<file path="src/rtl/rfifo_burst_drain_ctrl_if.sv">
// Burst output stream of the async-FIFO read-side drain controller.
// Master drives data/valid/last; slave returns ready.
interface rfifo_burst_drain_ctrl_if #(
  parameter int DATASIZE = 8
);
  logic [DATASIZE-1:0] m_data;
  logic                m_valid;
  logic                m_ready;
  logic                m_last;

  modport master (
    output m_data,
    output m_valid,
    output m_last,
    input  m_ready
  );

  modport slave (
    input  m_data,
    input  m_valid,
    input  m_last,
    output m_ready
  );
endinterface

</file>
<file path="src/rtl/rfifo_burst_drain_ctrl.sv">
// Read-domain async-FIFO controller: owns rptr, drains words as bursts.
// Optional partial-burst timeout: define RFIFO_DRAIN_TIMEOUT_EN.
module rfifo_burst_drain_ctrl #(
  parameter int ADDRSIZE       = 4,
  parameter int DATASIZE       = 8,
  parameter int BURST_LEN      = 4,
  parameter int TIMEOUT_CYCLES = 16
) (
  input  logic                rclk,
  input  logic                rrst_n,
  input  logic [ADDRSIZE:0]   rq2_wptr,
  input  logic [DATASIZE-1:0] rdata,
  input  logic                flush,
  output logic [ADDRSIZE-1:0] raddr,
  output logic [ADDRSIZE:0]   rptr,
  output logic                rempty,
  output logic                busy,
  rfifo_burst_drain_ctrl_if.master m
);

  localparam int PW = ADDRSIZE + 1;
  localparam logic [PW-1:0] BL = PW'(BURST_LEN);

  typedef enum logic [1:0] {
    S_IDLE,
    S_BURST,
    S_DONE
  } state_t;

  state_t              r_state;
  logic [PW-1:0]       r_rbin;
  logic [PW-1:0]       r_rptr;
  logic                r_rempty;
  logic [PW-1:0]       r_blen;
  logic [PW-1:0]       r_beats;
  logic [DATASIZE-1:0] r_mdata;
  logic                r_mvalid;
  logic                r_mlast;
  logic                r_busy;

  logic [PW-1:0]       w_wbin;
  logic [PW-1:0]       w_level;
  logic [PW-1:0]       w_rbin_nxt;
  logic [PW-1:0]       w_rgray_nxt;
  logic                w_full;
  logic                w_short;
  logic                w_start;
  logic                w_rd;
  logic                w_tmo;

  // Gray-to-binary of the synchronized write pointer
  always_comb begin
    w_wbin = '0;
    for (int i = 0; i < PW; i++) begin
      w_wbin[i] = ^(rq2_wptr >> i);
    end
  end

  assign w_level     = w_wbin - r_rbin;
  assign w_full      = (w_level >= BL);
  assign w_short     = (flush || w_tmo) && (w_level != '0);
  assign w_start     = w_full || w_short;
  assign w_rd        = (r_state == S_BURST)
                    && (!r_mvalid || m.m_ready)
                    && (r_beats < r_blen);
  assign w_rbin_nxt  = r_rbin + {{(PW-1){1'b0}}, w_rd};
  assign w_rgray_nxt = (w_rbin_nxt >> 1) ^ w_rbin_nxt;

`ifdef RFIFO_DRAIN_TIMEOUT_EN
  localparam int TW = $clog2(TIMEOUT_CYCLES + 1);
  logic [TW-1:0] r_tcnt;

  assign w_tmo = (r_tcnt == TW'(TIMEOUT_CYCLES));

  // Age a short idle backlog; clears on empty or burst start
  always_ff @(posedge rclk or negedge rrst_n) begin
    if (!rrst_n) begin
      r_tcnt <= '0;
    end else if (r_state != S_IDLE || w_level == '0 || w_start) begin
      r_tcnt <= '0;
    end else if (w_level < BL && !w_tmo) begin
      r_tcnt <= r_tcnt + 1'b1;
    end
  end
`else
  assign w_tmo = 1'b0;
`endif

  // Read pointer, its Gray image and the registered empty flag
  always_ff @(posedge rclk or negedge rrst_n) begin
    if (!rrst_n) begin
      r_rbin   <= '0;
      r_rptr   <= '0;
      r_rempty <= 1'b1;
    end else begin
      r_rbin   <= w_rbin_nxt;
      r_rptr   <= w_rgray_nxt;
      r_rempty <= (w_rgray_nxt == rq2_wptr);
    end
  end

  // Burst scheduler with registered stream outputs
  always_ff @(posedge rclk or negedge rrst_n) begin
    if (!rrst_n) begin
      r_state  <= S_IDLE;
      r_blen   <= '0;
      r_beats  <= '0;
      r_mdata  <= '0;
      r_mvalid <= 1'b0;
      r_mlast  <= 1'b0;
      r_busy   <= 1'b0;
    end else begin
      unique case (r_state)
        S_IDLE: begin
          if (w_start) begin
            r_state <= S_BURST;
            r_busy  <= 1'b1;
            r_blen  <= w_full ? BL : w_level;
            r_beats <= '0;
          end
        end
        S_BURST: begin
          if (w_rd) begin
            r_mdata  <= rdata;
            r_mvalid <= 1'b1;
            r_mlast  <= (r_beats + 1'b1 == r_blen);
            r_beats  <= r_beats + 1'b1;
            if (r_beats + 1'b1 == r_blen) begin
              r_state <= S_DONE;
            end
          end
        end
        S_DONE: begin
          if (m.m_ready) begin
            r_mvalid <= 1'b0;
            r_mlast  <= 1'b0;
            if (w_start) begin
              r_state <= S_BURST;
              r_blen  <= w_full ? BL : w_level;
              r_beats <= '0;
            end else begin
              r_state <= S_IDLE;
              r_busy  <= 1'b0;
            end
          end
        end
        default: begin
          r_state <= S_IDLE;
          r_busy  <= 1'b0;
        end
      endcase
    end
  end

  assign raddr     = r_rbin[ADDRSIZE-1:0];
  assign rptr      = r_rptr;
  assign rempty    = r_rempty;
  assign busy      = r_busy;
  assign m.m_data  = r_mdata;
  assign m.m_valid = r_mvalid;
  assign m.m_last  = r_mlast;

endmodule

</file>
<file path="src/flat_wrapper.sv">
// flat-port wrapper written by rule: the top's interface ports become plain ports
module rfifo_burst_drain_ctrl_flat 
#(
  parameter int ADDRSIZE       = 4,
  parameter int DATASIZE       = 8,
  parameter int BURST_LEN      = 4,
  parameter int TIMEOUT_CYCLES = 16
)
  (rclk, rrst_n, rq2_wptr, rdata, flush, raddr, rptr, rempty, busy, m_m_data, m_m_valid, m_m_last, m_m_ready);
  rfifo_burst_drain_ctrl_if #(.DATASIZE(DATASIZE)) m_i ();
  input  logic rclk;
  input  logic rrst_n;
  input  logic [ADDRSIZE:0] rq2_wptr;
  input  logic [DATASIZE-1:0] rdata;
  input  logic flush;
  output logic [ADDRSIZE-1:0] raddr;
  output logic [ADDRSIZE:0] rptr;
  output logic rempty;
  output logic busy;
  output wire logic [$bits(m_i.m_data)-1:0] m_m_data;
  output wire logic [$bits(m_i.m_valid)-1:0] m_m_valid;
  output wire logic [$bits(m_i.m_last)-1:0] m_m_last;
  input wire logic [$bits(m_i.m_ready)-1:0] m_m_ready;
  assign m_m_data = m_i.m_data;
  assign m_m_valid = m_i.m_valid;
  assign m_m_last = m_i.m_last;
  assign m_i.m_ready = m_m_ready;
  rfifo_burst_drain_ctrl #(.ADDRSIZE(ADDRSIZE), .DATASIZE(DATASIZE), .BURST_LEN(BURST_LEN), .TIMEOUT_CYCLES(TIMEOUT_CYCLES)) u_core (.rclk(rclk), .rrst_n(rrst_n), .rq2_wptr(rq2_wptr), .rdata(rdata), .flush(flush), .raddr(raddr), .rptr(rptr), .rempty(rempty), .busy(busy), .m(m_i));
endmodule
</file>
<file path="config.mk">
export PLATFORM = asap7
export DESIGN_NAME = rfifo_burst_drain_ctrl_flat
export DESIGN_NICKNAME = d
export VERILOG_FILES = /design/src/rtl/rfifo_burst_drain_ctrl_if.sv /design/src/rtl/rfifo_burst_drain_ctrl.sv /design/src/flat_wrapper.sv
export SDC_FILE = /design/constraint.sdc
export NUM_CORES = 1
export LEC_CHECK = 0
export BUFFER_PORTS_ARGS = -buffer_cell BUFx4_ASAP7_75t_R
export CAP_MARGIN = 20
export CELL_PAD_IN_SITES_DETAIL_PLACEMENT = 0
export CELL_PAD_IN_SITES_GLOBAL_PLACEMENT = 1
export CORE_MARGIN = 1
export CORE_UTILIZATION = 40
export CORNER = WC
export CTS_CLUSTER_SIZE = 28
export DETAILED_ROUTE_END_ITERATION = 10
export PLACE_DENSITY = 0.75
export RECOVER_POWER = 100
export SLEW_MARGIN = 20
export SYNTH_ARGS = -nofsm -noshare
export SYNTH_HDL_FRONTEND = slang
export SYNTH_SLANG_ARGS = --single-unit
</file>
<file path="constraint.sdc">
# times in ps, capacitances in fF
create_clock -name rclk -period 1386 [get_ports rclk]
set_clock_uncertainty 10 [all_clocks]
set_input_delay 138.6 -clock rclk [delete_from_list [all_inputs] [get_ports rclk]]
set_output_delay 138.6 -clock rclk [all_outputs]
set_load 1 [all_outputs]
</file>
<file path="asap7_excerpts/config.mk">
# Some lines of asap7/config.mk
# A value set with ?= is a default, which the design's own settings replace.
export DONT_USE_CELLS          = *x1p*_ASAP7* *xp*_ASAP7*
export DONT_USE_CELLS          += SDF* ICG*
export PLACE_DENSITY ?= 0.60
export MIN_ROUTING_LAYER       ?= M2
export MIN_CLK_ROUTING_LAYER   ?= M4
export MAX_ROUTING_LAYER       ?= M7
</file>
<file path="asap7_excerpts/tech.lef">
# Some lines of asap7/lef/asap7_tech_1x_201209.lef
LAYER M1
  TYPE ROUTING ;
  DIRECTION VERTICAL ;
  PITCH 0.036 ;
  WIDTH 0.018 ;
END M1
LAYER M2
  TYPE ROUTING ;
  DIRECTION HORIZONTAL ;
  WIDTH 0.018 ;
  PITCH 0.045 0.036 ;
END M2
LAYER M3
  TYPE ROUTING ;
  DIRECTION VERTICAL ;
  PITCH 0.036 ;
  WIDTH 0.018 ;
END M3
LAYER M4
  TYPE ROUTING ;
  DIRECTION HORIZONTAL ;
  PITCH 0.048 ;
  WIDTH 0.024 ;
END M4
LAYER M5
  TYPE ROUTING ;
  DIRECTION VERTICAL ;
  PITCH 0.048 ;
  WIDTH 0.024 ;
END M5
LAYER M6
  TYPE ROUTING ;
  DIRECTION HORIZONTAL ;
  PITCH 0.064 ;
  WIDTH 0.032 ;
END M6
LAYER M7
  TYPE ROUTING ;
  DIRECTION VERTICAL ;
  PITCH 0.064 ;
  WIDTH 0.032 ;
  TYPE ROUTING ;
  DIRECTION VERTICAL ;
END M7
# Some lines of asap7/lef/asap7sc7p5t_28_R_1x_220121a.lef
SITE asap7sc7p5t
  CLASS CORE ;
  SIZE 0.054 BY 0.270 ;
END asap7sc7p5t
</file>
<file path="asap7_excerpts/setRC.tcl">
# Some lines of asap7/setRC.tcl
# kohm/um and fF/um, for estimates until the routed wires are extracted.
set_layer_rc -layer M2 -resistance 4.62311E-02 -capacitance 1.84542E-01
set_layer_rc -layer M3 -resistance 3.63251E-02 -capacitance 1.53955E-01
set_layer_rc -layer M4 -resistance 2.03083E-02 -capacitance 1.89434E-01
set_layer_rc -layer M5 -resistance 1.93005E-02 -capacitance 1.71593E-01
set_layer_rc -layer M6 -resistance 1.18619E-02 -capacitance 1.76146E-01
set_layer_rc -layer M7 -resistance 1.25311E-02 -capacitance 1.47030E-01
set_wire_rc -signal -resistance 3.23151E-02 -capacitance 1.73323E-01
set_wire_rc -clock -resistance 5.13971E-02 -capacitance 1.44549E-01
</file>
<file path="asap7_excerpts/cells.lib">
/* Excerpt of the cell library that the flow read, with its values unchanged. Cells: for some kinds
   of gate, the type with the most instances after synthesis of run 1. Some cells of the worst setup
   path after synthesis of run 1 are included. Some of that path's arcs have their delay table, in
   full. Where several tables fit an arc's edges, the slowest sets its delay; tables that set no
   delay on this path are left out. Units and nominal conditions, the same in each file, are given
   once. Everything else is left out. */
/* asap7/lib/NLDM/asap7sc7p5t_AO_RVT_SS_nldm_211120.lib.gz */
library (asap7sc7p5t_AO_RVT_SS_nldm_211120) {
  delay_model : table_lookup;
  capacitive_load_unit (1,ff);
  leakage_power_unit : "1pW";
  time_unit : "1ps";
  voltage_unit : "1V";
  nom_temperature : 100;
  nom_voltage : 0.63;
  operating_conditions (PVT_0P63V_100C) {
    process : 1;
    temperature : 100;
    voltage : 0.63;
  }
  cell (AO21x1_ASAP7_75t_R) {
    area : 0.08748;
    leakage_power () {
      value : 1595.57;
    }
    pin (Y) {
      direction : output;
      function : "(A1 * A2) + (B)";
    }
    pin (A1) {
      direction : input;
      capacitance : 0.514506;
      rise_capacitance : 0.514506;
      fall_capacitance : 0.50706;
    }
    pin (A2) {
      direction : input;
      capacitance : 0.528252;
      rise_capacitance : 0.528014;
      fall_capacitance : 0.528252;
    }
    pin (B) {
      direction : input;
      capacitance : 0.529141;
      rise_capacitance : 0.525341;
      fall_capacitance : 0.529141;
    }
  }
}
/* asap7/lib/NLDM/asap7sc7p5t_INVBUF_RVT_SS_nldm_220122.lib.gz */
library (asap7sc7p5t_INVBUF_RVT_SS_nldm_211120) {
  cell (INVx1_ASAP7_75t_R) {
    area : 0.04374;
    leakage_power () {
      value : 707.158;
    }
    pin (Y) {
      direction : output;
      function : "!A";
    }
    pin (A) {
      direction : input;
      capacitance : 0.578766;
      rise_capacitance : 0.578766;
      fall_capacitance : 0.578112;
    }
  }
}
/* asap7/lib/NLDM/asap7sc7p5t_SEQ_RVT_SS_nldm_220123.lib */
library (asap7sc7p5t_SEQ_RVT_SS_nldm_220123) {
  cell (DFFASRHQNx1_ASAP7_75t_R) {
    area : 0.37908;
    leakage_power () {
      value : 4004.39;
    }
    pin (QN) {
      direction : output;
      function : "IQN";
    }
    pin (CLK) {
      direction : input;
      capacitance : 0.433982;
      rise_capacitance : 0.433982;
      fall_capacitance : 0.433396;
    }
    pin (D) {
      direction : input;
      capacitance : 0.527811;
      rise_capacitance : 0.527811;
      fall_capacitance : 0.521693;
    }
    pin (RESETN) {
      direction : input;
      capacitance : 0.704025;
      rise_capacitance : 0.704025;
      fall_capacitance : 0.701066;
    }
    pin (SETN) {
      direction : input;
      capacitance : 1.02641;
      rise_capacitance : 1.02641;
      fall_capacitance : 1.0259;
    }
    ff (IQN,IQNN) {
      clear : "!SETN";
      clocked_on : "CLK";
      next_state : "!D";
      preset : "!RESETN";
    }
  }
}
/* asap7/lib/NLDM/asap7sc7p5t_SIMPLE_RVT_SS_nldm_211120.lib.gz */
library (asap7sc7p5t_SIMPLE_RVT_SS_nldm_211120) {
  lu_table_template (delay_template_7x7_x1) {
    variable_1 : input_net_transition;
    variable_2 : total_output_net_capacitance;
  }
  cell (AND2x2_ASAP7_75t_R) {
    area : 0.08748;
    leakage_power () {
      value : 2258.46;
    }
    pin (Y) {
      direction : output;
      function : "(A * B)";
    }
    pin (A) {
      direction : input;
      capacitance : 0.447496;
      rise_capacitance : 0.447496;
      fall_capacitance : 0.437154;
    }
    pin (B) {
      direction : input;
      capacitance : 0.490388;
      rise_capacitance : 0.489888;
      fall_capacitance : 0.490388;
    }
  }
  cell (FAx1_ASAP7_75t_R) {
    area : 0.20412;
    pin (CON) {
      direction : output;
      function : "(!A * !B) + (!A * !CI) + (!B * !CI)";
      timing () {
        related_pin : "CI";
        timing_sense : negative_unate;
        timing_type : combinational;
        when : "(A * !B)";
        cell_fall (delay_template_7x7_x1) {
          index_1 ("5, 10, 20, 40, 80, 160, 320");
          index_2 ("0.72, 1.44, 2.88, 5.76, 11.52, 23.04, 46.08");
          values ( \
            "19.9923, 26.496, 39.2845, 64.6904, 115.389, 216.713, 419.268", \
            "21.6189, 28.1491, 41.0496, 66.4891, 117.19, 218.527, 421.116", \
            "24.8813, 31.3667, 44.2687, 69.6948, 120.448, 221.717, 424.262", \
            "31.6799, 38.2585, 50.8605, 76.6521, 127.26, 228.32, 430.818", \
            "41.8858, 50.4605, 65.0699, 90.5809, 140.909, 242.211, 444.273", \
            "55.2905, 67.4817, 86.9333, 118.223, 169.359, 269.178, 472.387", \
            "73.302, 89.2543, 116.497, 158.788, 222.967, 325.665, 527.558" \
          );
        }
      }
    }
    pin (SN) {
      direction : output;
      function : "(A * B * !CI) + (A * !B * CI) + (!A * B * CI) + (!A * !B * !CI)";
    }
    pin (A) {
      direction : input;
      capacitance : 1.68142;
      rise_capacitance : 1.68142;
      fall_capacitance : 1.67812;
    }
    pin (B) {
      direction : input;
      capacitance : 1.83977;
      rise_capacitance : 1.83875;
      fall_capacitance : 1.83977;
    }
    pin (CI) {
      direction : input;
      capacitance : 1.3961;
      rise_capacitance : 1.3915;
      fall_capacitance : 1.3961;
    }
  }
  cell (OR4x1_ASAP7_75t_R) {
    area : 0.10206;
    pin (Y) {
      direction : output;
      function : "(A) + (B) + (C) + (D)";
      timing () {
        related_pin : "B";
        timing_sense : positive_unate;
        timing_type : combinational;
        cell_fall (delay_template_7x7_x1) {
          index_1 ("5, 10, 20, 40, 80, 160, 320");
          index_2 ("0.72, 1.44, 2.88, 5.76, 11.52, 23.04, 46.08");
          values ( \
            "53.5933, 59.8954, 70.001, 86.7188, 116.28, 172.637, 284.142", \
            "54.46, 60.7786, 70.8689, 87.5914, 117.189, 173.514, 285.011", \
            "56.2461, 62.5703, 72.6589, 89.3761, 118.943, 175.312, 286.807", \
            "60.2463, 66.5584, 76.6712, 93.4106, 122.963, 179.326, 290.829", \
            "68.0551, 74.5163, 84.7357, 101.497, 131.176, 187.468, 298.966", \
            "79.5323, 86.1476, 96.8014, 114.194, 144.554, 201.183, 312.567", \
            "98.5122, 105.698, 116.668, 134.674, 165.344, 222.549, 334.694" \
          );
        }
      }
    }
    pin (A) {
      direction : input;
      capacitance : 0.553988;
      rise_capacitance : 0.553988;
      fall_capacitance : 0.55117;
    }
    pin (B) {
      direction : input;
      capacitance : 0.50988;
      rise_capacitance : 0.503481;
      fall_capacitance : 0.50988;
    }
    pin (C) {
      direction : input;
      capacitance : 0.505853;
      rise_capacitance : 0.497947;
      fall_capacitance : 0.505853;
    }
    pin (D) {
      direction : input;
      capacitance : 0.524946;
      rise_capacitance : 0.515291;
      fall_capacitance : 0.524946;
    }
  }
  cell (XNOR2x2_ASAP7_75t_R) {
    area : 0.16038;
    leakage_power () {
      value : 3279.96;
    }
    pin (Y) {
      direction : output;
      function : "(A * B) + (!A * !B)";
    }
    pin (A) {
      direction : input;
      capacitance : 0.902191;
      rise_capacitance : 0.901377;
      fall_capacitance : 0.902191;
    }
    pin (B) {
      direction : input;
      capacitance : 0.858791;
      rise_capacitance : 0.858791;
      fall_capacitance : 0.773648;
    }
  }
  cell (XOR2x2_ASAP7_75t_R) {
    area : 0.16038;
    pin (Y) {
      direction : output;
      function : "(A * !B) + (!A * B)";
      timing () {
        related_pin : "B";
        timing_sense : negative_unate;
        timing_type : combinational;
        when : "A";
        cell_rise (delay_template_7x7_x1) {
          index_1 ("5, 10, 20, 40, 80, 160, 320");
          index_2 ("1.44, 2.88, 5.76, 11.52, 23.04, 46.08, 92.16");
          values ( \
            "48.0497, 54.0224, 64.3337, 83.3886, 120.534, 194.388, 341.919", \
            "49.7618, 55.7399, 66.0487, 85.1053, 122.241, 196.098, 343.629", \
            "53.2917, 59.2748, 69.5745, 88.6406, 125.774, 199.636, 347.158", \
            "59.9333, 65.8999, 76.2168, 95.2754, 132.416, 206.286, 353.81", \
            "69.838, 75.7896, 86.1243, 105.15, 142.285, 216.159, 363.678", \
            "83.8464, 89.8655, 100.182, 119.226, 156.364, 230.307, 377.755", \
            "102.934, 108.948, 119.326, 138.453, 175.631, 249.431, 397.015" \
          );
        }
      }
    }
    pin (A) {
      direction : input;
      capacitance : 0.847255;
      rise_capacitance : 0.783507;
      fall_capacitance : 0.847255;
    }
    pin (B) {
      direction : input;
      capacitance : 0.901156;
      rise_capacitance : 0.901156;
      fall_capacitance : 0.893152;
    }
  }
}
</file>
[Cells and area after synthesis of run 1, for the excerpt's cell types]
Cells by type
  DFFASRHQNx1: count 31, area 11.751 sq um
  INVx1: count 28, area 1.225 sq um
  XNOR2x2: count 23, area 3.689 sq um
  AND2x2: count 13, area 1.137 sq um
  AO21x1: count 12, area 1.050 sq um
  XOR2x2: count 5, area 0.802 sq um
  OR4x1: count 4, area 0.408 sq um
  FAx1: count 2, area 0.408 sq um
  other types (28): count 71, area 7.859 sq um
  total: count 189, area 28.329 sq um

[Cell delays on the worst setup path before layout of run 1]
No wires, ideal clock.
Start of the path
  path type: input to register
  input arrival: 138.6 ps
Arc by arc
  XNOR2x2: timing arc B->Y, edges rise->fall, input slew 0.0 ps, fanout 4, load capacitance 5.40 fF, cell delay 63.2 ps
  XNOR2x1: timing arc A->Y, edges fall->fall, input slew 38.2 ps, fanout 4, load capacitance 3.39 fF, cell delay 48.9 ps
  XOR2x2: timing arc B->Y, edges fall->fall, input slew 42.4 ps, fanout 1, load capacitance 0.92 fF, cell delay 47.3 ps
  NAND2x1: timing arc B->Y, edges fall->rise, input slew 16.5 ps, fanout 1, load capacitance 1.39 fF, cell delay 20.8 ps
  FAx1: timing arc CI->CON, edges rise->fall, input slew 35.6 ps, fanout 1, load capacitance 0.89 fF, cell delay 31.8 ps
  XOR2x2: timing arc B->Y, edges fall->rise, input slew 41.9 ps, fanout 1, load capacitance 1.40 fF, cell delay 60.2 ps
  XNOR2x1: timing arc B->Y, edges rise->rise, input slew 20.7 ps, fanout 1, load capacitance 0.86 fF, cell delay 32.5 ps
  XNOR2x2: timing arc B->Y, edges rise->fall, input slew 30.7 ps, fanout 2, load capacitance 1.71 fF, cell delay 59.9 ps
  OR3x1: timing arc B->Y, edges fall->fall, input slew 20.4 ps, fanout 2, load capacitance 1.06 fF, cell delay 48.3 ps
  OR4x1: timing arc B->Y, edges fall->fall, input slew 23.7 ps, fanout 1, load capacitance 1.17 fF, cell delay 60.9 ps
  OAI21x1: timing arc B->Y, edges fall->rise, input slew 27.7 ps, fanout 1, load capacitance 0.53 fF, cell delay 13.8 ps
End of the path
  arrival time: 626.3 ps
  data required time: 1336.5 ps
  slack: 710.2 ps

==> run metrics, run 1 <==
Peak supply drop=0.000931 V; Non-Filler Instances=317; Slew @ Worst Pin=215 ps; post-place setup slack=642 ps; most frequent cell after synthesis=DFFASRHQNx1; Die Wd=10.4 um; Inst Count DP=309; Post CTS Setup Buffer Count=0; Max-Cap Viols=0; antenna fix cells=0; LEAKAGE=328 nW; CTS H-tree depth=2; crit start category=primary input; clock buffer depth=2; CTS tree=built; M3 WL=212 um; slowest stage delay, CP=65 ps; Initial Util=41.8%; commonest cells in the synthesized netlist=DFFASRHQNx1 (31), INVx1 (28), XNOR2x2 (23), AND2x2 (13), AO21x1 (12); RSZ-0062 raised after global routing=false; worst setup margin=723 ps; leading area contributor after synthesis=DFFASRHQNx1; worst hold path class=reg -> reg; DIE AREA=108 um2; clock tree sinks=31; final period utilization=47.8%; Avg Cell Area, Syn=0.150 um2; TritonCTS buffer count=5; worst skew pair latency=73 ps; top-area cell type share of the netlist area=41.5%; vias per cell=5.60; GRT Residual Overflow=0; core area=67.8 um2; Clock transition at path regs=43 ps; cell chain of the critical path=BUFx4 > XNOR2x2 > XNOR2x1 > XOR2x2 > NAND2x1 > FAx1 > XOR2x2 > XNOR2x1 > XNOR2x2 > NOR3x1 > AOI21x1 > OAI21x1; #FFs+latches synth=31; I/O Pins=38; floorplan row count=30; critical path type=in -> reg; worst hold margin=79.7 ps; Power per Cell Area=3950 nW/um2; Largest delay share family, worst path=XOR/XNOR gates; wire length on M4=33 um; fmax=1510 MHz; status=finished clean; chip height=10.4 um; vias in the first global route=1753; setup tns final=0 ps; Worst path slowest cell=XOR2x2; post-route ant nets=0; Critical Path RT=1415 ps; main flop type after synthesis=DFFASRHQNx1; global-route wire length before repair=805 um; largest net degree at the start of global routing=32; asr flop ratio synth=100%; Yosys cell types=36; Root Buffer=BUFx2; Layout Utilization=52.0%; setup violators final=0; CTS Hold Bufs=0; Area Growth Syn to Fin=24.3%; Slew Viols, Final=0; initial drt markers=53; crit end category=flip-flop; Routed WL per cell=1.44 um; flop2flop setup slack=763 ps; Arr. time, crit path=692 ps; CP max FO=6; sequential fraction of the synthesis area=41.5%; router iterations before antenna repair=2; hpwl dp=358 um; GP Congestion=0.497; DR vias=1774; share of cells above drive strength 1=41.2%; DRT Wirelength=458 um; Post-Syn Instances=189; post-CTS sizing=0; WP buf/inv=1; Cell Area, Synth=28.3 um2; ranking of synthesized cells by area=DFFASRHQNx1 (41%), XNOR2x2 (13%), INVx1 (4.3%); final hold vios=0; Max-slew headroom=32.8%; Warnings, synthesis=1; All-Layer GR Usage=5.70%; DRC viols=0; Post-layout nets=275; crit path time final=663 ps; M2 wire length=195 um; PortBufs=37; Filler Cells Inserted=362
==> layer usage <==
metal / vias up / global-route usage, % / share of wire, %
M2: 976 / 13.6 / 43
M5: 0 / 2.34 / 3.7
M6: 0 / 0 / 0
M1: 701 / - / -
M3: 76 / 10.4 / 46
M4: 21 / 1.77 / 7.2
M7: - / 0 / 0
==> registers in the layout (all words and copies together) (netlist names) <==
register / flops
u_core.rempty: 1
u_core.r_beats: 5
u_core.m.m_last: 1
u_core.rptr: 4
u_core.m.m_data: 8
u_core.r_state: 2
u_core.m.m_valid: 1
u_core.busy: 1
u_core.r_rbin: 5
u_core.r_blen: 3
==> cells in the final DEF, fill, tap and decap left out, drive strengths merged <==
cell and count:
OA21 6, AND2 13, AND4 1, NAND2 6, BUF 45, NAND3 2
OR2 1, XNOR2 25, OR4 4, XOR2 5, OA31 2, OR3 5
INV 30, MAJ 2, TIEHI 31, AO21 13, AND5 1, AO31 1
AO221 1, OA22 1, FA 2, NOR3 1, AND3 3, OA211 3
DFFASRHQN 31, AOI21 3, AOI211 1, OAI21 9, NOR2 9
==> cell families (layout without fill, tap and decap cells) <==
family	count (synthesis)	count (layout)	share of synthesized area, %
AO/OA/AOI/OAI	40	40	16.4
XOR/XNOR	30	30	17.1
adder cells (fa/ha/maj)	4	4	2.37
buffers and inverters	37	75	6.90
flip-flops	31	31	41.5
other	1	31	0.154
AND/OR/NAND/NOR	46	46	15.6
==> where the power goes <==
part           total, mW  switching, mW  internal (mW)
registers         0.0416        0.00874         0.0328
logic             0.0847         0.0359         0.0485
clock network     0.0128        0.00647        0.00631
==> final timing paths <==
| check | from | endpoint | cells after the start |
|---|---|---|---|
| setup / recovery | rq2_wptr[4] | u_core.r_blen[0] | 12 |
| hold / removal | u_core.r_beats[3] | u_core.r_beats[3] | 1 |
| setup reg to reg | u_core.r_rbin[1] | u_core.busy | 8 |
| hold reg to reg | u_core.r_beats[3] | u_core.r_beats[3] | 1 |
| max in group asynchronous | rrst_n | u_core.rempty | 1 |
| min in group asynchronous | rrst_n | u_core.r_rbin[4] | 1 |
==> worst reg2reg max path: stages (launching register included) <==
cell         delay [ps]
DFFASRHQNx1         160
NOR2x1               66
NAND2x1              31
MAJx2                39
NAND2x1              18
FAx1                 98
NOR3x1               72
OA211x2              86
NOR2x2               18
==> area by class of cell <==
| type | count | area, um2 | share of cell area, % |
|---|---|---|---|
| multi-input combinational | 120 | 14.6 | 41.4 |
| sequential | 31 | 11.8 | 33.4 |
| timing repair buffer | 37 | 3.75 | 10.6 |
| tap | 60 | 1.75 | 4.97 |
| tie | 31 | 1.36 | 3.85 |
| inverter | 30 | 1.33 | 3.77 |
| clock buffer | 8 | 0.714 | 2.03 |
==> metrics by stage <==
step | power (mW) | area (um2)
final | 0.139 | 35.2
after global routing | 0.146 | 35.2
after CTS | 0.140 | 35.3
after detailed placement | 0.128 | 34.6
after global placement | 0.127 | 34.6
after floorplan | 0.111 | 29.6
Power figures use the tool's default switching activity.
==> run 2, diff against run 1 <==
--- a/config.mk
+++ b/config.mk
@@ -5,6 +5,7 @@
 export SDC_FILE = /design/constraint.sdc
 export NUM_CORES = 1
 export LEC_CHECK = 0
+export ABC_AREA = 1
 export BUFFER_PORTS_ARGS = -buffer_cell BUFx4_ASAP7_75t_R
 export CAP_MARGIN = 20
 export CELL_PAD_IN_SITES_DETAIL_PLACEMENT = 0
@@ -14,7 +15,7 @@
 export CORNER = WC
 export CTS_CLUSTER_SIZE = 28
 export DETAILED_ROUTE_END_ITERATION = 10
-export PLACE_DENSITY = 0.75
+export PLACE_DENSITY = 0.78
 export RECOVER_POWER = 100
 export SLEW_MARGIN = 20
 export SYNTH_ARGS = -nofsm -noshare
==> constraint.sdc (replaced) <==
# times in ps, capacitances in fF
create_clock -name rclk -period 550 [get_ports rclk]
set_clock_uncertainty 10 [all_clocks]
set_input_delay 55 -clock rclk [delete_from_list [all_inputs] [get_ports rclk]]
set_output_delay 55 -clock rclk [all_outputs]
set_load 1 [all_outputs]
==> run 2 against run 1 <==
Clock-buffer cell count is 1 lower. Global-route usage is 0.49 points higher. Via count is 35% higher. Highest routed layer unchanged. Routed wire length is 31% higher.
==> run metrics, run 2 <==
Arr. time, crit path=578 ps (-114 ps); critical path type=reg -> reg; Cell Area, Synth=34.3 um2 (+21%); final period utilization=98.7%; commonest non-fill, non-tap cell in the layout=BUFx2; DIE AREA=127 um2 (+17%); fmax=1840 MHz; RR Endpoint=u_core.r_beats[2]; vias per cell=5.33 (-4.8%); Yosys cell types=30 (-17%); core area=84.8 um2 (+25%); Routed WL per cell=1.33 um (-7.9%); Post-Syn Instances=272 (+44%); DRT Wirelength=600 um (+31%); sequential fraction of the synthesis area=34.2% (-7.2 points); Critical Path RT=585 ps (-830 ps); LEAKAGE=534 nW (+63%); Max-Cap Viols=0 (unchanged); crit start category=flip-flop; PortBufs=37 (unchanged); setup tns final=0 ps (unchanged); highest-count cells in the layout ignoring fill and taps=BUFx2 (52), INVx1 (49), NAND2x1 (40), BUFx4 (36), NOR2x1 (35); Compound-Gate Fraction of Synth Area=19.5% (+3.1 points); Avg Cell Area, Syn=0.126 um2 (-16%); clock tree sinks=31 (unchanged); cell chain of the critical path=INVx2 > OAI21x1 > MAJx2 > AOI21x1 > FAx1 > INVx1 > NAND3x1 > INVx1 > OAI21x1 > INVx1 > OAI21x1 > AO21x2 > OAI21x1; leading area contributor after synthesis=DFFASRHQNx1; post-route ant nets=0 (unchanged); post-synthesis xor/xnor area fraction=7.94% (-9.1 points); hold depth=2 (+1); RSZ-0062 raised after global routing=true; critical path's most frequent cell=OAI21x1; DRC viols=0 (unchanged); vias in the first global route=2321 (+32%); flop2flop setup slack=7 ps (-756 ps); floorplan row count=34 (+13%); global-route wire length before repair=1020 um (+27%); CTS tree=built; Initial Util=40.5% (-1.3 points); Root Buffer=BUFx2; #FFs+latches synth=31 (unchanged); router iterations before antenna repair=3 (+1); M3 WL=285 um (+34%); All-Layer GR Usage=6.20% (+0.49 points); Hold EP=u_core.m.m_data[1]; reg2reg start=u_core.r_rbin[0]; Peak supply drop=0.000721 V (-23%); largest family of logic cells by synthesized area=simple AND/OR/NAND/NOR gates; status=finished clean; Power per Cell Area=2380 nW/um2 (-40%); CP max FO=5 (-1); most frequent cell after synthesis=INVx1; GRT Residual Overflow=0 (unchanged); wire length on M4=43 um (+30%); I/O Pins=38 (unchanged); setup violators final=0 (unchanged); ranking of synthesized cells by area=DFFASRHQNx1 (34%), NAND2x1 (10%), NOR2x1 (8.9%); initial drt markers=20 (-62%); Reg area=11.8 um2 (unchanged); crit end category=flip-flop; simple-gate area share of the yosys netlist=26.6% (+11 points); Slew @ Worst Pin=211 ps (-4.51 ps); Filler Cells Inserted=480 (+33%); Area Growth Syn to Fin=30.1%; main flop type after synthesis=DFFASRHQNx1; DR vias=2402 (+35%); clock buffer depth=2 (unchanged); hpwl dp=501 um (+40%); slowest stage delay, CP=112 ps (+46 ps); share of cells above drive strength 1=33.7% (-7.6 points); Warnings, synthesis=1 (unchanged); largest net degree at the start of global routing=32 (unchanged); worst skew pair latency=77 ps (+4 ps); chip height=11.3 um (+8.1%); asr flop ratio synth=100% (unchanged); max FFs per register=8 (unchanged); final hold vios=0 (unchanged); Slew Viols, Final=0 (unchanged); Post-layout nets=401 (+46%); Max-slew headroom=34.2% (+1.4 points); crit path time final=543 ps; post-synthesis adder-cell area fraction=1.57% (-0.80 points); M2 wire length=251 um (+29%); Clock transition at path regs=46 ps (+3 ps); area taken by multi-input logic gates=19.1 um2 (+31%); GP Congestion=0.537 (+8.0%); top-area cell type share of the netlist area=34.2% (-7.2 points); Die Wd=11.3 um (+8.1%); worst hold margin=5.22 ps (-74.5 ps); TritonCTS buffer count=5 (unchanged); commonest cells in the synthesized netlist=INVx1 (50), NAND2x1 (40), NOR2x1 (35), DFFASRHQNx1 (31); CTS H-tree depth=2 (unchanged); worst hold path class=in -> reg; worst hold start=rdata[1]; FF-to-FF path depth=13 (+5); antenna fix cells=0 (unchanged); Worst path slowest cell=DFFASRHQNx1
-- run 2: cell count changes in the layout (fill, tap and decap cells not counted), moves of 6 or more --
| cell | before | now |
|---|---|---|
| BUFx2 | 8 | 52 |
| NAND2x1 | 6 | 40 |
| XNOR2x2 | 23 | 6 |
| AOI21x1 | 3 | 19 |
| OAI21x1 | 9 | 19 |
| INVx1 | 29 | 49 |
| NOR2x1 | 8 | 35 |
| AND2x2 | 13 | 4 |
| XOR2x2 | 5 | 11 |
-- run 2: worst max-delay path by stage --
stage                                 from                 to  slack (ps)  cells after the start
after global placement         rq2_wptr[3]        u_core.busy         -66                     17
final                     u_core.r_rbin[0]  u_core.r_beats[2]           7                     13
after detailed placement       rq2_wptr[3]        u_core.busy         -75                     17
after CTS                 u_core.r_rbin[0]        u_core.busy           4                     14
after global routing      u_core.r_rbin[0]  u_core.r_beats[2]         -23                     13
after floorplan                rq2_wptr[4]   u_core.r_blen[2]         -83                     16
-- run 2: kinds of logic (layout without fill, tap and decap cells) --
kind of cell,after synthesis,in the layout
buf+inv,64,145
simple gates,95,95
fa+ha+maj,3,3
flops,31,31
xor+xnor,17,17
compound gates,61,61
other cells,1,31
-- run 2: routing by layer --
metal | share of wire, % | global-route usage (%) | vias up
M1 | - | - | 1015
M2 | 42 | 14.2 | 1283
M3 | 48 | 12.1 | 86
M4 | 7.2 | 1.87 | 18
M5 | 3.2 | 2.11 | 0
M6 | 0 | 0 | 0
M7 | 0 | 0 | -
-- run 2: layout make-up --
class | instances | area share [%]
multi-input cells | 176 | 42.8
flip-flops and latches | 31 | 26.3
repair buffers | 85 | 16.4
inverters | 52 | 5.19
well taps | 68 | 4.44
tie cells | 31 | 3.04
clock buffers | 7 | 1.67
clock inverters | 1 | 0.163
-- run 2: through the flow --
stage	cell area, um2	util [%]	total power [mW]	setup WS [ps]	std cells
floorplan	36.1	-	0.0618	-83.5	302
global placement	43.1	50.8	0.0699	-66.4	432
detailed placement	43.1	50.8	0.0701	-74.8	432
CTS	44.0	51.9	0.106	4.49	441
global route	44.7	52.7	0.111	-23.0	451
finish	44.7	52.7	0.106	6.96	451
-- run 2: worst max-delay path, delay by kind of cell (launching register included) --
kind,cells,cell delay (ps)
buffers and inverters,4,92
adder cells (fa/ha/maj),2,106
AND/OR/NAND/NOR,1,18
flip-flops,1,112
AO/OA/AOI/OAI,6,173
-- run 2: where the power goes --
group	switching, mW	internal, mW	total, mW
clock	0.0179	0.0186	0.0364
combinational	0.0154	0.0141	0.0300
sequential	0.0000802	0.0398	0.0400
total	0.0334	0.0725	0.106
-- run 2: repair_timing --
action                                  in CTS  in global routing
setup buffers                                0                  2
hold buffers                                 1                  8
resized for setup                            1                  1
pin swaps                                    1                  6
endpoints found under the hold margin       31                  8
endpoints found under the setup margin       9                  9
==> run 3, diff against run 2 <==
==> constraint.sdc (replaced) <==
# times in ps, capacitances in fF
create_clock -name rclk -period 460 [get_ports rclk]
set_clock_uncertainty 10 [all_clocks]
set_input_delay 46 -clock rclk [delete_from_list [all_inputs] [get_ports rclk]]
set_output_delay 46 -clock rclk [all_outputs]
set_load 1 [all_outputs]
==> run 3 against run 2 <==
The flow now finishes with violations (negative setup slack). Critical path depth stayed put. Routed wire length is 2.7% higher. Setup slack worse by 78 ps. Highest routed layer unchanged. Sequential power is 19% higher. Combinational power is 23% higher. Die area stayed put. Sequential share of layout area is 1.5 points lower. Critical endpoint is now u_core.r_blen[1]. Largest cell class unchanged.
==> run metrics, run 3 (synthesis gave the netlist of run 2 again) <==
All-Layer GR Usage=6.38% (+0.18 points); Arr. time, crit path=569 ps (-9 ps); core area=84.8 um2 (unchanged); clock tree sinks=31 (unchanged); floorplan row count=34 (unchanged); initial drt markers=19 (-5.0%); hpwl dp=518 um (+3.4%); Power per Cell Area=2440 nW/um2 (+2.5%); worst hold path class=in -> async; Slew @ Worst Pin=174 ps (-36.5 ps); commonest non-fill, non-tap cell in the layout=BUFx2; M3 WL=299 um (+4.9%); Worst path slowest cell=DFFASRHQNx1; largest net degree at the start of global routing=26 (-19%); global-route wire length before repair=1050 um (+2.8%); CP max FO=8 (+3); Peak supply drop=0.000900 V (+25%); final instance area=47.4 um2 (+6.0%); Filler Cells Inserted=472 (-1.7%); final hold vios=0 (unchanged); crit end category=flip-flop; router iterations before antenna repair=3 (unchanged); PortBufs=37 (unchanged); DIE AREA=127 um2 (unchanged); Max-Cap Viols=0 (unchanged); share of cells above drive strength 1=41.0% (+7.3 points); wire length on M4=45 um (+4.7%); RSZ-0062 raised after global routing=true; Reg area=11.8 um2 (unchanged); final period utilization=115% (+17 points); chip height=11.3 um (unchanged); slowest stage delay, CP=109 ps (-3 ps); FF-to-FF path depth=13 (unchanged); Area Growth Syn to Fin=38.0%; DR vias=2532 (+5.4%); Inst Count DP=460 (+6.5%); highest-count cells in the layout ignoring fill and taps=BUFx2 (80), INVx1 (45), NAND2x1 (37), BUFx4 (37), NOR2x1 (34); crit start category=flip-flop; I/O Pins=38 (unchanged); setup violators final=12 (+12); Clock transition at path regs=45 ps (about the same); Post-layout nets=434 (+8.2%); DP Area=45.4 um2 (+5.5%); Initial Util=40.5% (unchanged); Largest delay share family, worst path=compound AO/OA/AOI/OAI gates; status=finished with violations; Max-slew headroom=45.6% (+11 points); worst hold margin=17.7 ps (+12.5 ps); Slew Viols, Final=0 (unchanged); max FFs per register=8 (unchanged); failing checks=negative setup slack; Non-Filler Instances=483 (+7.1%); worst skew pair latency=75 ps (-2 ps); DRT Wirelength=616 um (+2.7%); WP buf/inv=3 (-1); vias per cell=5.24 (-1.6%); fmax=1880 MHz (+2.3%); CTS H-tree depth=2 (unchanged); post-route ant nets=0 (unchanged); DRC viols=0 (unchanged); critical path depth=13 (unchanged); crit path time final=531 ps (-12.1 ps); critical path type=reg -> reg; area taken by multi-input logic gates=19.5 um2 (+1.8%); flop2flop setup slack=-71 ps (-78 ps); M2 wire length=255 um (+1.6%); Root Buffer=BUFx2; cell chain of the critical path=INVx2 > OAI21x1 > MAJx2 > AOI21x1 > FAx1 > INVx1 > NAND3x1 > INVx1 > OAI21x1 > AOI21x1 > NOR2x2 > NOR2x1 > AO21x2; CTS tree=built; vias in the first global route=2436 (+5.0%); GP Congestion=0.536 (-0.20%); Die Wd=11.3 um (unchanged); TritonCTS buffer count=5 (unchanged); clock buffer depth=2 (unchanged); LEAKAGE=605 nW (+13%); Critical Path RT=498 ps (-86 ps); GRT Residual Overflow=0 (unchanged); worst setup margin=-70.9 ps (-77.9 ps); Routed WL per cell=1.28 um (-4.1%); highest routed layer=M5; antenna fix cells=0 (unchanged)
==> run 3: where the power goes <==
group	internal, mW	switching (mW)	leakage, nW
logic	0.0175	0.0187	516
clock network	0.0110	0.0201	6.72
registers	0.0476	0.000104	82.9
total	0.0762	0.0389	605
==> run 3: final cells by class <==
cell class,instances,area share [%]
inverter,52,5.02
sequential,31,24.8
clock inverter,1,0.154
tap,68,4.19
tie,31,2.86
clock buffer,6,0.924
timing repair buffer,118,20.9
multi-input combinational,176,41.1
==> run 3: worst register-to-register path: cells and delay by family (launching register included) <==
kind                       cells  stage delay, ps
AOI/OAI and AO/OA              5             133
DFF                            1             109
adders and majority gates      2             105
and+or+nand+nor                3              83
buffers and inverters          3              67
==> run 3: final timing paths <==
kind | start | to
min | rrst_n | u_core.rempty
max in group asynchronous | rrst_n | u_core.r_rbin[0]
max reg2reg | u_core.r_rbin[0] | u_core.r_blen[1]
min reg2reg | u_core.busy | u_core.busy
min in group rclk | rdata[5] | u_core.m.m_data[5]
max | u_core.r_rbin[0] | u_core.r_blen[1]
==> run 3: layer usage <==
| metal | GRT usage, % | up-vias |
|---|---|---|
| M1 | - | 1080 |
| M2 | 14.9 | 1340 |
| M3 | 12.7 | 98 |
| M4 | 1.87 | 14 |
| M5 | 1.71 | 0 |
| M6 | 0 | 0 |
| M7 | 0 | - |
==> run 3: metrics by stage <==
stage | setup slack, ps | TNS [ps] | power (mW) | util [%]
final | -70.9 | -672 | 0.116 | 55.9
after global routing | -97.8 | -1031 | 0.120 | 55.9
after CTS | -76.7 | -726 | 0.117 | 55.7
after detailed placement | -154 | -1488 | 0.0844 | 53.6
after global placement | -146 | -1398 | 0.0842 | 53.6
after floorplan | -164 | -1488 | 0.0738 | -
==> run 3: repair_timing <==
action | CTS | global route
resized for setup | 7 | 4
hold endpoints to repair | 39 | 0
endpoints found under the setup margin | 15 | 15
hold buffers | 12 | 0
setup buffers | 2 | 2
pin swaps | 17 | 11
